==> config.mk <==
export PLATFORM = ihp-sg13g2
export DESIGN_NAME = segment_scan_decoder
export DESIGN_NICKNAME = d
export VERILOG_FILES = /design/src/rtl/seg_pkg.sv /design/src/rtl/seg_pattern_decode.sv /design/src/rtl/segment_scan_decoder.sv
export SDC_FILE = /design/constraint.sdc
export NUM_CORES = 1
export LEC_CHECK = 0
export ABC_CLOCK_PERIOD_IN_PS = 2590
export BUFFER_PORTS_ARGS = -buffer_cell sg13g2_buf_2
export CAP_MARGIN = 5
export CELL_PAD_IN_SITES_DETAIL_PLACEMENT = 0
export CELL_PAD_IN_SITES_GLOBAL_PLACEMENT = 1
export CORE_AREA = 18 18 126 129
export DETAILED_ROUTE_END_ITERATION = 8
export DIE_AREA = 0 0 144 147
export GPL_TIMING_DRIVEN = 0
export PLACE_DENSITY_LB_ADDON = 0.15
export SLEW_MARGIN = 10
export SYNTH_ARGS = -nofsm -noshare
export SYNTH_HDL_FRONTEND = slang
export SYNTH_SLANG_ARGS = --single-unit
==> constraint.sdc <==
create_clock -name clk -period 2.59 [get_ports clk]
set_input_delay 0.518 -clock clk [delete_from_list [all_inputs] [get_ports clk]]
set_output_delay 0.518 -clock clk [all_outputs]
set_load 0.02 [all_outputs]
==> src/rtl/seg_pkg.sv <==
// Shared constants for the seven-segment scan decoder: active-low gfedcba glyphs,
// error-cause encodings, monitor FSM states and a small anode helper.
package seg_pkg;

    localparam logic [6:0] SEG_PAT_0 = 7'b1000000;
    localparam logic [6:0] SEG_PAT_1 = 7'b1111001;
    localparam logic [6:0] SEG_PAT_2 = 7'b0100100;
    localparam logic [6:0] SEG_PAT_3 = 7'b0110000;
    localparam logic [6:0] SEG_PAT_4 = 7'b0011001;
    localparam logic [6:0] SEG_PAT_5 = 7'b0010010;
    localparam logic [6:0] SEG_PAT_6 = 7'b0000010;
    localparam logic [6:0] SEG_PAT_7 = 7'b1111000;
    localparam logic [6:0] SEG_PAT_8 = 7'b0000000;
    localparam logic [6:0] SEG_PAT_9 = 7'b0011000;
    localparam logic [6:0] SEG_PAT_A = 7'b0001000;
    localparam logic [6:0] SEG_PAT_B = 7'b0000011;
    localparam logic [6:0] SEG_PAT_C = 7'b1000110;
    localparam logic [6:0] SEG_PAT_D = 7'b0100001;
    localparam logic [6:0] SEG_PAT_E = 7'b0000110;
    localparam logic [6:0] SEG_PAT_F = 7'b0001110;
    localparam logic [6:0] SEG_BLANK = 7'b1111111;

    typedef enum logic [1:0] {
        ERR_NONE    = 2'b00,
        ERR_UNKNOWN = 2'b01,
        ERR_MULTI   = 2'b10
    } err_cause_e;

    typedef enum logic [1:0] {
        ST_IDLE     = 2'd0,
        ST_SETTLE   = 2'd1,
        ST_CAPTURED = 2'd2
    } scan_state_e;

    // Number of active (low) anodes on the bus.
    function automatic logic [2:0] count_low(input logic [3:0] an);
        logic [2:0] n;
        n = 3'd0;
        for (int i = 0; i < 4; i++) begin
            n = n + {2'b00, ~an[i]};
        end
        return n;
    endfunction

endpackage

==> src/rtl/seg_pattern_decode.sv <==
// Combinational glyph decoder: active-low gfedcba pattern -> {known, blank, hex value}.
// Kept standalone so display drivers can share the same glyph table.
module seg_pattern_decode
    import seg_pkg::*;
(
    input  logic [6:0] pattern_i,
    output logic       known_o,
    output logic       blank_o,
    output logic [3:0] value_o
);

    always_comb begin
        // NOTE: every output is given a default before the case, so no path can infer a latch.
        known_o = 1'b1;
        value_o = 4'h0;
        blank_o = (pattern_i == SEG_BLANK);
        case (pattern_i)
            SEG_PAT_0: value_o = 4'h0;
            SEG_PAT_1: value_o = 4'h1;
            SEG_PAT_2: value_o = 4'h2;
            SEG_PAT_3: value_o = 4'h3;
            SEG_PAT_4: value_o = 4'h4;
            SEG_PAT_5: value_o = 4'h5;
            SEG_PAT_6: value_o = 4'h6;
            SEG_PAT_7: value_o = 4'h7;
            SEG_PAT_8: value_o = 4'h8;
            SEG_PAT_9: value_o = 4'h9;
            SEG_PAT_A: value_o = 4'hA;
            SEG_PAT_B: value_o = 4'hB;
            SEG_PAT_C: value_o = 4'hC;
            SEG_PAT_D: value_o = 4'hD;
            SEG_PAT_E: value_o = 4'hE;
            SEG_PAT_F: value_o = 4'hF;
            default:   known_o = 1'b0;
        endcase
    end

endmodule

==> src/rtl/segment_scan_decoder.sv <==
// Passive monitor for a multiplexed 4-digit active-low seven-segment bus.
// Define SEGDEC_TIMEOUT_EN to age out digits that stop being refreshed.
module segment_scan_decoder
    import seg_pkg::*;
#(
    parameter int SETTLE_CYCLES  = 4,
    parameter int TIMEOUT_CYCLES = 65535,
    parameter int CNT_W          = 17
) (
    input  logic        clk,
    input  logic        rst_n,
    input  logic [3:0]  an,
    input  logic [6:0]  seg,
    output logic [15:0] digits,
    output logic [3:0]  valid,
    output logic [3:0]  upd_pulse,
    output logic        err_pulse,
    output logic [1:0]  err_cause
);

    localparam int SETTLE_SAT = (SETTLE_CYCLES < 1) ? 1 : SETTLE_CYCLES;
    localparam logic [CNT_W-1:0] SETTLE_MAX  = CNT_W'(SETTLE_SAT);
    localparam logic [CNT_W-1:0] SETTLE_LAST = CNT_W'(SETTLE_SAT - 1);

    if ((TIMEOUT_CYCLES < 1) || (TIMEOUT_CYCLES > (1 << CNT_W) - 1) ||
        (SETTLE_SAT > (1 << CNT_W) - 1)) begin : g_bad_cfg
        $error("segment_scan_decoder: CNT_W too narrow for SETTLE_CYCLES/TIMEOUT_CYCLES");
    end

    logic [3:0]       s_an_q, p_an_q;
    logic [6:0]       s_seg_q, p_seg_q;
    logic [CNT_W-1:0] cnt_q, cnt_d;
    scan_state_e      state_q, state_d;
    logic [15:0]      digits_q, digits_d;
    logic [3:0]       valid_q, valid_d;
    logic [3:0]       upd_q, upd_d;
    logic             err_q, err_d;
    logic [1:0]       cause_q, cause_d;

    logic       changed, settled, one_low, multi_low;
    logic       capture, multi_err;
    logic [1:0] sel;
    logic [3:0] cap_onehot;
    logic [3:0] to_expire;
    logic       dec_known, dec_blank;
    logic [3:0] dec_value;

    seg_pattern_decode u_decode (
        .pattern_i (s_seg_q),
        .known_o   (dec_known),
        .blank_o   (dec_blank),
        .value_o   (dec_value)
    );

    // Bus sampling, stability counter and FSM sequencing.
    always_comb begin
        changed   = ({s_an_q, s_seg_q} != {p_an_q, p_seg_q});
        one_low   = (count_low(s_an_q) == 3'd1);
        multi_low = (count_low(s_an_q) >= 3'd2);
        settled   = !changed && (cnt_q == SETTLE_LAST);
        cnt_d     = changed ? '0 : ((cnt_q == SETTLE_MAX) ? cnt_q : cnt_q + CNT_W'(1));

        sel = 2'd0;
        for (int i = 0; i < 4; i++) begin
            if (!s_an_q[i]) sel = 2'(i);
        end

        state_d   = state_q;
        capture   = 1'b0;
        multi_err = 1'b0;
        case (state_q)
            ST_IDLE: begin
                multi_err = multi_low && settled;
                if (one_low) state_d = ST_SETTLE;
            end
            ST_SETTLE: begin
                if (changed) begin
                    state_d = one_low ? ST_SETTLE : ST_IDLE;
                end else if (one_low && settled) begin
                    capture = 1'b1;
                    state_d = ST_CAPTURED;
                end
            end
            ST_CAPTURED: begin
                if (changed) state_d = one_low ? ST_SETTLE : ST_IDLE;
            end
            default: state_d = ST_IDLE;
        endcase

        cap_onehot = capture ? ~s_an_q : 4'b0000;
    end

    // Result registers; a capture overrides an expiry landing on the same cycle.
    always_comb begin
        digits_d = digits_q;
        valid_d  = valid_q & ~to_expire;
        upd_d    = 4'b0000;
        err_d    = 1'b0;
        cause_d  = cause_q;
        if (multi_err) begin
            err_d   = 1'b1;
            cause_d = ERR_MULTI;
        end else if (capture) begin
            if (dec_known) begin
                digits_d[{sel, 2'b00} +: 4] = dec_value;
                valid_d[sel]                = 1'b1;
                upd_d[sel]                  = 1'b1;
            end else if (dec_blank) begin
                valid_d[sel] = 1'b0;
            end else begin
                valid_d[sel] = 1'b0;
                err_d        = 1'b1;
                cause_d      = ERR_UNKNOWN;
            end
        end
    end

    // NOTE: sequential state uses non-blocking assignments so every register samples pre-edge values.
    always_ff @(posedge clk or negedge rst_n) begin
        if (!rst_n) begin
            s_an_q   <= 4'hF;
            s_seg_q  <= SEG_BLANK;
            p_an_q   <= 4'hF;
            p_seg_q  <= SEG_BLANK;
            cnt_q    <= '0;
            state_q  <= ST_IDLE;
            digits_q <= '0;
            valid_q  <= '0;
            upd_q    <= '0;
            err_q    <= 1'b0;
            cause_q  <= ERR_NONE;
        end else begin
            s_an_q   <= an;
            s_seg_q  <= seg;
            p_an_q   <= s_an_q;
            p_seg_q  <= s_seg_q;
            cnt_q    <= cnt_d;
            state_q  <= state_d;
            digits_q <= digits_d;
            valid_q  <= valid_d;
            upd_q    <= upd_d;
            err_q    <= err_d;
            cause_q  <= cause_d;
        end
    end

`ifdef SEGDEC_TIMEOUT_EN
    localparam logic [CNT_W-1:0] TIMEOUT_MAX  = CNT_W'(TIMEOUT_CYCLES);
    localparam logic [CNT_W-1:0] TIMEOUT_LAST = CNT_W'(TIMEOUT_CYCLES - 1);

    logic [CNT_W-1:0] to_cnt_q [4];
    logic [CNT_W-1:0] to_cnt_d [4];

    always_comb begin
        for (int k = 0; k < 4; k++) begin
            to_expire[k] = !cap_onehot[k] && (to_cnt_q[k] == TIMEOUT_LAST);
            if (cap_onehot[k]) begin
                to_cnt_d[k] = '0;
            end else if (to_cnt_q[k] != TIMEOUT_MAX) begin
                to_cnt_d[k] = to_cnt_q[k] + CNT_W'(1);
            end else begin
                to_cnt_d[k] = to_cnt_q[k];
            end
        end
    end

    // NOTE: this counter array is tiny and must start from zero, so unlike a RAM it sits on the reset.
    always_ff @(posedge clk or negedge rst_n) begin
        if (!rst_n) begin
            for (int k = 0; k < 4; k++) to_cnt_q[k] <= '0;
        end else begin
            for (int k = 0; k < 4; k++) to_cnt_q[k] <= to_cnt_d[k];
        end
    end
`else
    assign to_expire = 4'b0000;
`endif

    assign digits    = digits_q;
    assign valid     = valid_q;
    assign upd_pulse = upd_q;
    assign err_pulse = err_q;
    assign err_cause = cause_q;

endmodule

### After elaboration in Yosys (flattened, before gate mapping)

Index checks and enable logic that the tools add are counted.

| cells by class | value |
|---|---|
| eq/ne operators | 28 |
| $lt $le $gt $ge | 3 |
| bitwise logic cells | 8 |
| add/sub/neg operators | 5 |
| mux-type cells | 34 |
| reductions and logical operators | 13 |
| shift operators | 2 |

Operator list:

| cell | number |
|---|---|
| $pmux W4 S15 | 1 |
| $eq A7 B7 Y1 const B | 5 |
| $mux W17 | 2 |
| $mux W4 | 6 |
| $eq A7 B5 Y1 const B | 3 |
| $eq A7 B6 Y1 const B | 3 |
| $mux W2 | 10 |
| $add A17 B1 Y17 const B | 1 |
| $eq A17 B2 Y1 const B | 1 |
| $eq A17 B3 Y1 const B | 1 |
| $bwmux W16 | 1 |
| $reduce_or A16 Y1 | 1 |
| $shift A4 B6 Y16 const A | 1 |
| $shiftx A4 B6 Y16 | 1 |
| $eq A7 B2 Y1 const B | 2 |
| $eq A7 B4 Y1 const B | 2 |
| $mux W1 | 12 |
| $ne A11 B11 Y1 | 1 |
| $ne A2 B2 Y1 const B | 5 |
| $reduce_and A3 Y1 | 3 |
| $eq A7 B3 Y1 const B | 1 |
| $logic_not A7 Y1 | 1 |
| $neg A4 Y6 | 1 |
| $pmux W2 S3 | 1 |
| 20 further kinds | 27 |

| storage, ports and cells | value |
|---|---|
| register bits after elaboration | 68 |
| logic and storage cells | 104 |
| output and inout bits | 27 |
| input port bits | 13 |

### Depth between registers and ports, before layout

Gate-level depths: netlist (run 1).

| depth | value |
|---|---|
| depth after elaboration | 12 |
| mapped depth | 8 |
| depth with buffers taken out | 6 |

### Hierarchy

A second synthesis (run 1) with hierarchy kept.

| unflattened totals | value |
|---|---|
| cells, all modules | 320 |
| area, all modules | 6,108.9 sq um |

By module, submodules not included:

| module | area an instance (sq um) | cells an instance | instances | seq. area each (sq um) |
|---|---|---|---|---|
| segment_scan_decoder | 5,285.3 | 250 | 1 | 3,331.2 |
| seg_pattern_decode | 823.6 | 70 | 1 | 0.0 |

### Worst setup path after synthesis (run 1)

Ideal clock, no wire load.

| timing path | value |
|---|---|
| kind | register to register |
| start | register cnt_q[14] |
| end | register digits_q[5] (netlist: digits[5]) |
| buffers on the path | 0 |
| library setup time | 0.122 ns |
| stages on the path, launching flop included | 7 |
| clock period less this slack | 1.359 ns |
| arrival time | 1.236 ns |
| required time | 2.468 ns |
| slack | 1.231 ns |
| path through | dfrbpq_1 -> nor4_1 -> nand4_1 -> nor4_2 -> nand3_1 -> a21oi_2 -> mux2_1 |

| on the way | value |
|---|---|
| cells in the longest elaborated chain, start to end | 7 |
| elaborated cells between the ends (all ways) | 10 |
| those cells by class | eq/ne: 1; mux: 4; bitwise: 1; reduce/logical: 4 |

Ends and longest elaborated chain:

| item | RTL line | source |
|---|---|---|
| start, declared | segment_scan_decoder.sv:32 | `logic [CNT_W-1:0] cnt_q, cnt_d;` |
| start signal, assigned | segment_scan_decoder.sv:137 | `cnt_q <= cnt_d;` |
| $eq A17 B2 Y1 * | segment_scan_decoder.sv:60 | `settled = !changed && (cnt_q == SETTLE_LAST);` |
| $logic_and A1 B1 Y1 * | segment_scan_decoder.sv:60 |  |
| $logic_and A1 B1 Y1 | segment_scan_decoder.sv:79 | `end else if (one_low && settled) begin` |
| $mux W1 | segment_scan_decoder.sv:79 |  |
| $mux W1 | segment_scan_decoder.sv:77 | `if (changed) begin` |
| $mux W1 | segment_scan_decoder.sv:71 | `case (state_q)` |
| $reduce_and A3 Y1 (no line) * | n/a |  |
| end signal, assigned | segment_scan_decoder.sv:139 | `digits_q <= digits_d;` |
| end, declared | segment_scan_decoder.sv:34 | `logic [15:0] digits_q, digits_d;` |

Mark *: on every way between the ends. The rest lies on a longest branch, timed or not.
A chain may end at the register's enable or synchronous reset.

### Final worst setup path (run 1)

| timing path | value |
|---|---|
| start | register s_seg_q[6] |
| end | register digits_q[11] (netlist: digits[11]) |

| on the way | value |
|---|---|
| cells in the longest elaborated chain, start to end | 8 |
| elaborated cells between the ends (all ways) | 32 |
| those cells by class | eq/ne: 16; shift: 1; mux: 7; bitwise: 1; reduce/logical: 7 |

Ends and longest elaborated chain:

| item | RTL line | source |
|---|---|---|
| start, declared | segment_scan_decoder.sv:31 | `logic [6:0] s_seg_q, p_seg_q;` |
| start signal, assigned | segment_scan_decoder.sv:134 | `s_seg_q <= seg;` |
| parallel branches: the longest is 8 deep, another holds $shiftx A4 B6 Y16 | n/a |  |

Several ways; the timed one is not identified.

==> flow_summary.toml, run 1 <==
[run_status]
status = "complete, but fails checks"
violations = "fanout limit"

[clocking]
cts_setup_buffers = 0
clk_latency_ps = 330
cts_sinks = 68
clockRootBuffer = "buf_4"
ctsHoldBuffers = 0
cts-resized-gates = 0
cts_tree = "done"
clock_path_buffers = 2
cts_max_level = 4
cts.clk_slew.worst_paths_ps = 30
cts_buffers = 17

[drt]
drc = 0
first_pass_iters = 4
final_antenna_net_count = 0
wire_per_inst_microns = 24.75
routed_wl_mm = 9.652
first_iter_violations = 177
vias = 2372
vias_per_cell = 6.082

[finish]
drive_above_1_share_pct = 18.97
finalNetCount = 393
antenna_cells = 0
syn_to_final_growth_pct = 17.22
regArea_sq_um = 3331
multi_input_area_sq_um = 2128
fillers = 626

[timing]
grt_setup_unrepaired = "no"
fmax_mhz = 528.0
tightest_slew_ps = 244.5
slew-limit-headroom_pct = 90.25
finalClockSkew_ps = 4.405
fin_crit_ps = 1894
post-route-period-util_pct = 73.13
drv_fanout = 1
setup-tns-final_ps = 0
finalWorstSetupSlack_ps = 696.0
hold_viol = 0
setup_viol = 0
maxSlewViolCount = 0

[global_route]
grt_max_degree = 17
grt_pass1_vias = 2456
metal3_usage_pct = 9.932
grt-ovfl-total = 0
antenna_found_initial = 0
grt_usage_pct = 6.655
grt_pass1_wl_mm = 15.66
grt_use_metal2_pct = 17.55
grt_use_metal4_pct = 0.2219
grt.busiest_layer = "Metal2"

[setup_path]
endpoint_kind = "flip-flop"
cp.arrival_ps = 2110
cpMostUsedCell = "buf_1"
critical_path_class = "reg2reg"
crit_fanout = 8
r2r-start = "s_seg_q[6]"
crit_path_max_incr_delay_ps = 220
crit_required_ps = 2800
crit_chain = "buf_8, buf_1, xor2_1, nor4_1, and3_1, buf_4, buf_1, nand3_1, a21oi_2, mux2_1"
reg2reg_depth = 10
r2r_end = "digits[11]"
reg2reg_slack_ps = 700
cp-startpoint = "s_seg_q[6]"
endpoint = "digits[11]"
slowest_stage = "nand3_1"
critPathLaunchType = "flip-flop"

[synth]
synth_cells = 297
yosys_warnings = 1
yosysTopAreaCellShare_pct = 57.81
ys_ff_latch = 68
netlist_area_sq_um = 5763
yosys_most_used_dff = "dfrbpq_1"
avgSynthCellArea_sq_um = 19.40
synth.net_count = 310
synth_cell_types = 32
synth-seq-area-share_pct = 57.81
yosysTopAreaCell = "dfrbpq_1"
synth_area_leaders = "dfrbpq_1 58%, xor2_1 4.8%, mux2_1 4.1%, nor2_1 2.8%, nand3_1 2.5%"

[die]
num_tap_cells = 0
die_area_sq_um = 21170
die_width_microns = 144
top_level_ports = 40
initial_utilization_pct = 48.89
num_rows = 29
die_h_microns = 147
core_region_area_sq_um = 11790

[power_and_ir_drop]
cellPowerDensity_nw_per_um2 = 340.7
p_total_uw = 2301
ir_worst_vdd_uv = 2815
p_leak_uw = 0.3545

[placed_design]
gp_congestion = 0.4736
pre_cts_ws_ps = 678.4
dp_hpwl_mm = 7.213
portBuffers = 39

[min_path]
hold_class = "reg2reg"
hold_depth = 0

[job]
drv_cap = 0
[through the flow]
step	cells	utilization, %	hold slack [ps]	cell area (sq um)
2_1_floorplan	297	-	192.2	5763
3_3_place_gp	336	51.89	200.2	6116
3_5_place_dp	361	53.43	205.0	6298
4_1_cts	390	57.31	215.7	6755
5_1_grt	390	57.31	221.8	6755
6_report	390	57.31	211.9	6755
[cell usage in the layout, fill, tap and decap left out, drive strengths merged, types with 4 or more instances in the layout]
| cell | n |
|---|---|
| and2 | 4 |
| buf | 94 |
| nand2 | 17 |
| nor3 | 13 |
| a21oi | 16 |
| xnor2 | 7 |
| o21ai | 14 |
| dfrbpq | 68 |
| a21o | 4 |
| nor2 | 22 |
| nor2b | 4 |
| xor2 | 19 |
| inv | 34 |
| or3 | 4 |
| or4 | 4 |
| nand4 | 11 |
| nor4 | 13 |
| nand3 | 16 |
| mux2 | 13 |
| nand2b | 5 |
[how the worst min path moves through the flow]
stage	from	end	slack, ps
floorplan	s_an_q[2]	p_an_q[2]	190
global placement	s_seg_q[5]	p_seg_q[5]	200
detailed placement	s_seg_q[5]	p_seg_q[5]	210
CTS	s_an_q[2]	p_an_q[2]	220
global route	s_an_q[2]	p_an_q[2]	220
finish	s_an_q[2]	p_an_q[2]	210
[power by group]
| part | switching [uW] | internal (uW) |
|---|---|---|
| logic | 48.3 | 34.5 |
| registers | 8.51 | 1430 |
| clock network | 305 | 479 |
[Yosys cell counts (5+ instances only)]
master    number
dfrbpq_1      68
inv_1         22
nor2_1        22
xor2_1        19
nand2_1       17
nand3_1       16
o21ai_1       14
mux2_1        13
a21oi_1       12
nor3_1        12
nand4_1       11
nor4_1        11
xnor2_1        7
buf_4          5
nand2b_1       5
[layer usage]
metal | vias to the layer above | routed length (microns) | share of wire, %
Metal5 | - | 5 | 0.052
Metal4 | 2 | 259 | 2.7
Metal3 | 42 | 4089 | 42
Metal2 | 1070 | 5298 | 55
Metal1 | 1258 | - | -
[layout make-up]
cell class,instances,area share (%)
sequential,68,49.32
buffer,13,2.713
clock buffer,17,5.802
clock inverter,12,0.9670
inverter,22,1.773
multi-input combinational,194,31.51
timing repair buffer,64,7.924
[logic make-up (layout without fill, tap and decap cells)]
group | Yosys count | after routing | share of synthesized area [%]
buffers and inverters | 35 | 128 | 5.258
DFF | 68 | 68 | 57.81
xor gates and xnor gates | 26 | 26 | 6.549
and+or+nand+nor | 120 | 120 | 20.06
AOI/OAI and AO/OA | 35 | 35 | 6.234
muxes | 13 | 13 | 4.093
[state kept, by name, summed over array words and instances, names as in the netlist]
name	flops
cnt_q	17
digits	16
err_cause	2
err_pulse	1
p_an_q	4
p_seg_q	7
s_an_q	4
s_seg_q	7
state_q	2
upd_pulse	4
valid	4
[critical path: cells and delay by family, from the launching register on]
kind                      cells  cell delay (ps)
xor gates and xnor gates      1              110
and+or+nand+nor               3              610
buffers and inverters         4              490
DFF                           1              190
muxes                         1              200
AOI/OAI and AO/OA             1              180
Power figures use the tool's default switching activity.
==> inputs of run 2 (changes only) <==
--- a/config.mk
+++ b/config.mk
@@ -5,14 +5,14 @@
 export SDC_FILE = /design/constraint.sdc
 export NUM_CORES = 1
 export LEC_CHECK = 0
-export ABC_CLOCK_PERIOD_IN_PS = 2590
+export ABC_CLOCK_PERIOD_IN_PS = 1840
 export BUFFER_PORTS_ARGS = -buffer_cell sg13g2_buf_2
 export CAP_MARGIN = 5
 export CELL_PAD_IN_SITES_DETAIL_PLACEMENT = 0
 export CELL_PAD_IN_SITES_GLOBAL_PLACEMENT = 1
-export CORE_AREA = 18 18 126 129
+export CORE_AREA = 18 18 130 133
 export DETAILED_ROUTE_END_ITERATION = 8
-export DIE_AREA = 0 0 144 147
+export DIE_AREA = 0 0 148 151
 export GPL_TIMING_DRIVEN = 0
 export PLACE_DENSITY_LB_ADDON = 0.15
 export SLEW_MARGIN = 10
==> constraint.sdc (replaced) <==
create_clock -name clk -period 1.84 [get_ports clk]
set_input_delay 0.368 -clock clk [delete_from_list [all_inputs] [get_ports clk]]
set_output_delay 0.368 -clock clk [all_outputs]
set_load 0.02 [all_outputs]
==> flow_summary.toml, run 2 (synthesis results as in run 1) <==
[setup_path]
reg2reg_depth = 10
crit_family = "buffers and inverters"
crit_chain = "buf_8, buf_1, nor2b_1, mux2_1, nor2b_1, nor4_2, buf_1, nand4_1, buf_2, a21o_1"
crit_path_max_incr_delay_ps = 240
critical_path_class = "reg2reg"
r2r_end = "err_cause[1]"
critPathLaunchType = "flip-flop"
endpoint_kind = "flip-flop"
crit_required_ps = 2060
worst-path-buf-inv = 4
r2r-start = "s_seg_q[2]"
cp.arrival_ps = 1930
crit_fanout = 8
slowest_stage = "buf_1"
reg2reg_slack_ps = 130

[drt]
vias = 2321
vias_per_cell = 5.906
first_pass_iters = 4
routed_wl_mm = 9.340
wire_per_inst_microns = 23.77
final_antenna_net_count = 0
drc = 0
first_iter_violations = 150

[global_route]
grt_max_degree = 17
grt-ovfl-total = 0
grt_pass1_vias = 2478
grt_pass1_wl_mm = 15.29
antenna_found_initial = 0
grt_usage_pct = 6.176

[finish]
fillers = 725
antenna_cells = 0
finalNetCount = 396
layout_common_cells = "68 x dfrbpq_1, 43 x buf_2, 34 x inv_1, 29 x buf_1, 22 x nor2_1"
largest-register = "cnt_q"
final_area_sq_um = 6820
fin_util_pct = 54.01
layout_commonest_cell = "dfrbpq_1"
drive_above_1_share_pct = 20.61
syn_to_final_growth_pct = 18.36
fin_cells = 393
largest_reg_flops = 17

[die]
die_h_microns = 151
die_area_sq_um = 22350
core_region_area_sq_um = 12630
num_tap_cells = 0
initial_utilization_pct = 45.63
num_rows = 30
top_level_ports = 40
die_width_microns = 148

[clocking]
cts_sinks = 68
clockRootBuffer = "buf_4"
cts_buffers = 17
ctsHoldBuffers = 0
clk_latency_ps = 330
cts_max_level = 4
clock_path_buffers = 2
cts.clk_slew.worst_paths_ps = 30
cts_tree = "done"

[timing]
setup_viol = 0
drv_fanout = 1
tightest_slew_ps = 248.3
finalClockSkew_ps = 5.665
grt_setup_unrepaired = "no"
holdWs_ps = 141.9
maxSlewViolCount = 0
slew-limit-headroom_pct = 90.10
hold_viol = 0
fin_crit_ps = 1714
fmax_mhz = 583.6
post-route-period-util_pct = 93.13

[placed_design]
dp_hpwl_mm = 7.175
portBuffers = 39
gp_congestion = 0.4831
place_inst = 360
postPlaceCellArea_sq_um = 6291

[run_status]
status = "complete, but fails checks"
violations = "fanout limit"

[power_and_ir_drop]
p_leak_uw = 0.3937
ir_worst_vdd_uv = 3732
cellPowerDensity_nw_per_um2 = 471.7

[min_path]
hold_class = "in2reg"
worstHoldStart = "seg[1]"
min_to = "s_seg_q[1]"
hold_depth = 2

[job]
drv_cap = 0
run 2: where the power goes:
part	switching, uW	internal (uW)
Clock	406	674
Sequential	12.2	2010
Combinational	69.3	49.5
Total	487	2730
run 2: area by class of cell:
cell class	instances	area [sq um]	area share (%)
multi-input cells	194	2168	31.79
plain buffers	13	183.3	2.687
inverters	22	119.8	1.756
flip-flops and latches	68	3331	48.84
repair buffers	67	560.7	8.220
clock buffers	17	391.9	5.746
clock inverters	12	65.32	0.9577
run 2: timing repair:
action / 4_1_cts / 5_1_grt
pin swaps: 1 / 1
setup buffers: 3 / 1
endpoints found under the setup margin: 9 / 16
hold endpoints to repair: 0 / 0
resized for setup: 0 / 6
run 2: worst reg2reg max path, delay by kind of cell, from the launching register on:
kind	cells	stage delay (ps)
flip-flops	1	230
AND/OR/NAND/NOR	4	520
buffers and inverters	4	630
AO/OA/AOI/OAI	1	110
multiplexers	1	120
run 2: metrics by stage:
step                      total power, uW  setup slack (ps)  setup TNS (ps)
after floorplan                      2101             481.4               0
after global placement               2143             209.0               0
after detailed placement             2154            -20.13          -88.74
after CTS                            3237             47.58               0
after global routing                 3325             4.512               0
final                                3217             126.5               0
run 2: how the worst max path moves through the flow:
stage                     startpoint           end  slack, ps  cells after the start
final                     s_seg_q[2]  err_cause[1]        130                     10
after detailed placement  s_seg_q[6]     digits[5]        -20                     10
after global routing      s_seg_q[6]     digits[5]          5                     10
after floorplan            cnt_q[14]     digits[5]        480                      6
after global placement     cnt_q[14]     digits[5]        210                      6
after CTS                 s_seg_q[6]     digits[7]         50                     10
run 2: metal layers:
layer / wire, microns / up-vias / share of wire (%) / GRT usage (%)
Metal5: 0 / - / 0 / 0
Metal4: 139 / 0 / 1.5 / 0
Metal3: 4243 / 30 / 45 / 9.845
Metal2: 4956 / 1025 / 53 / 15.61
Metal1: - / 1266 / - / -
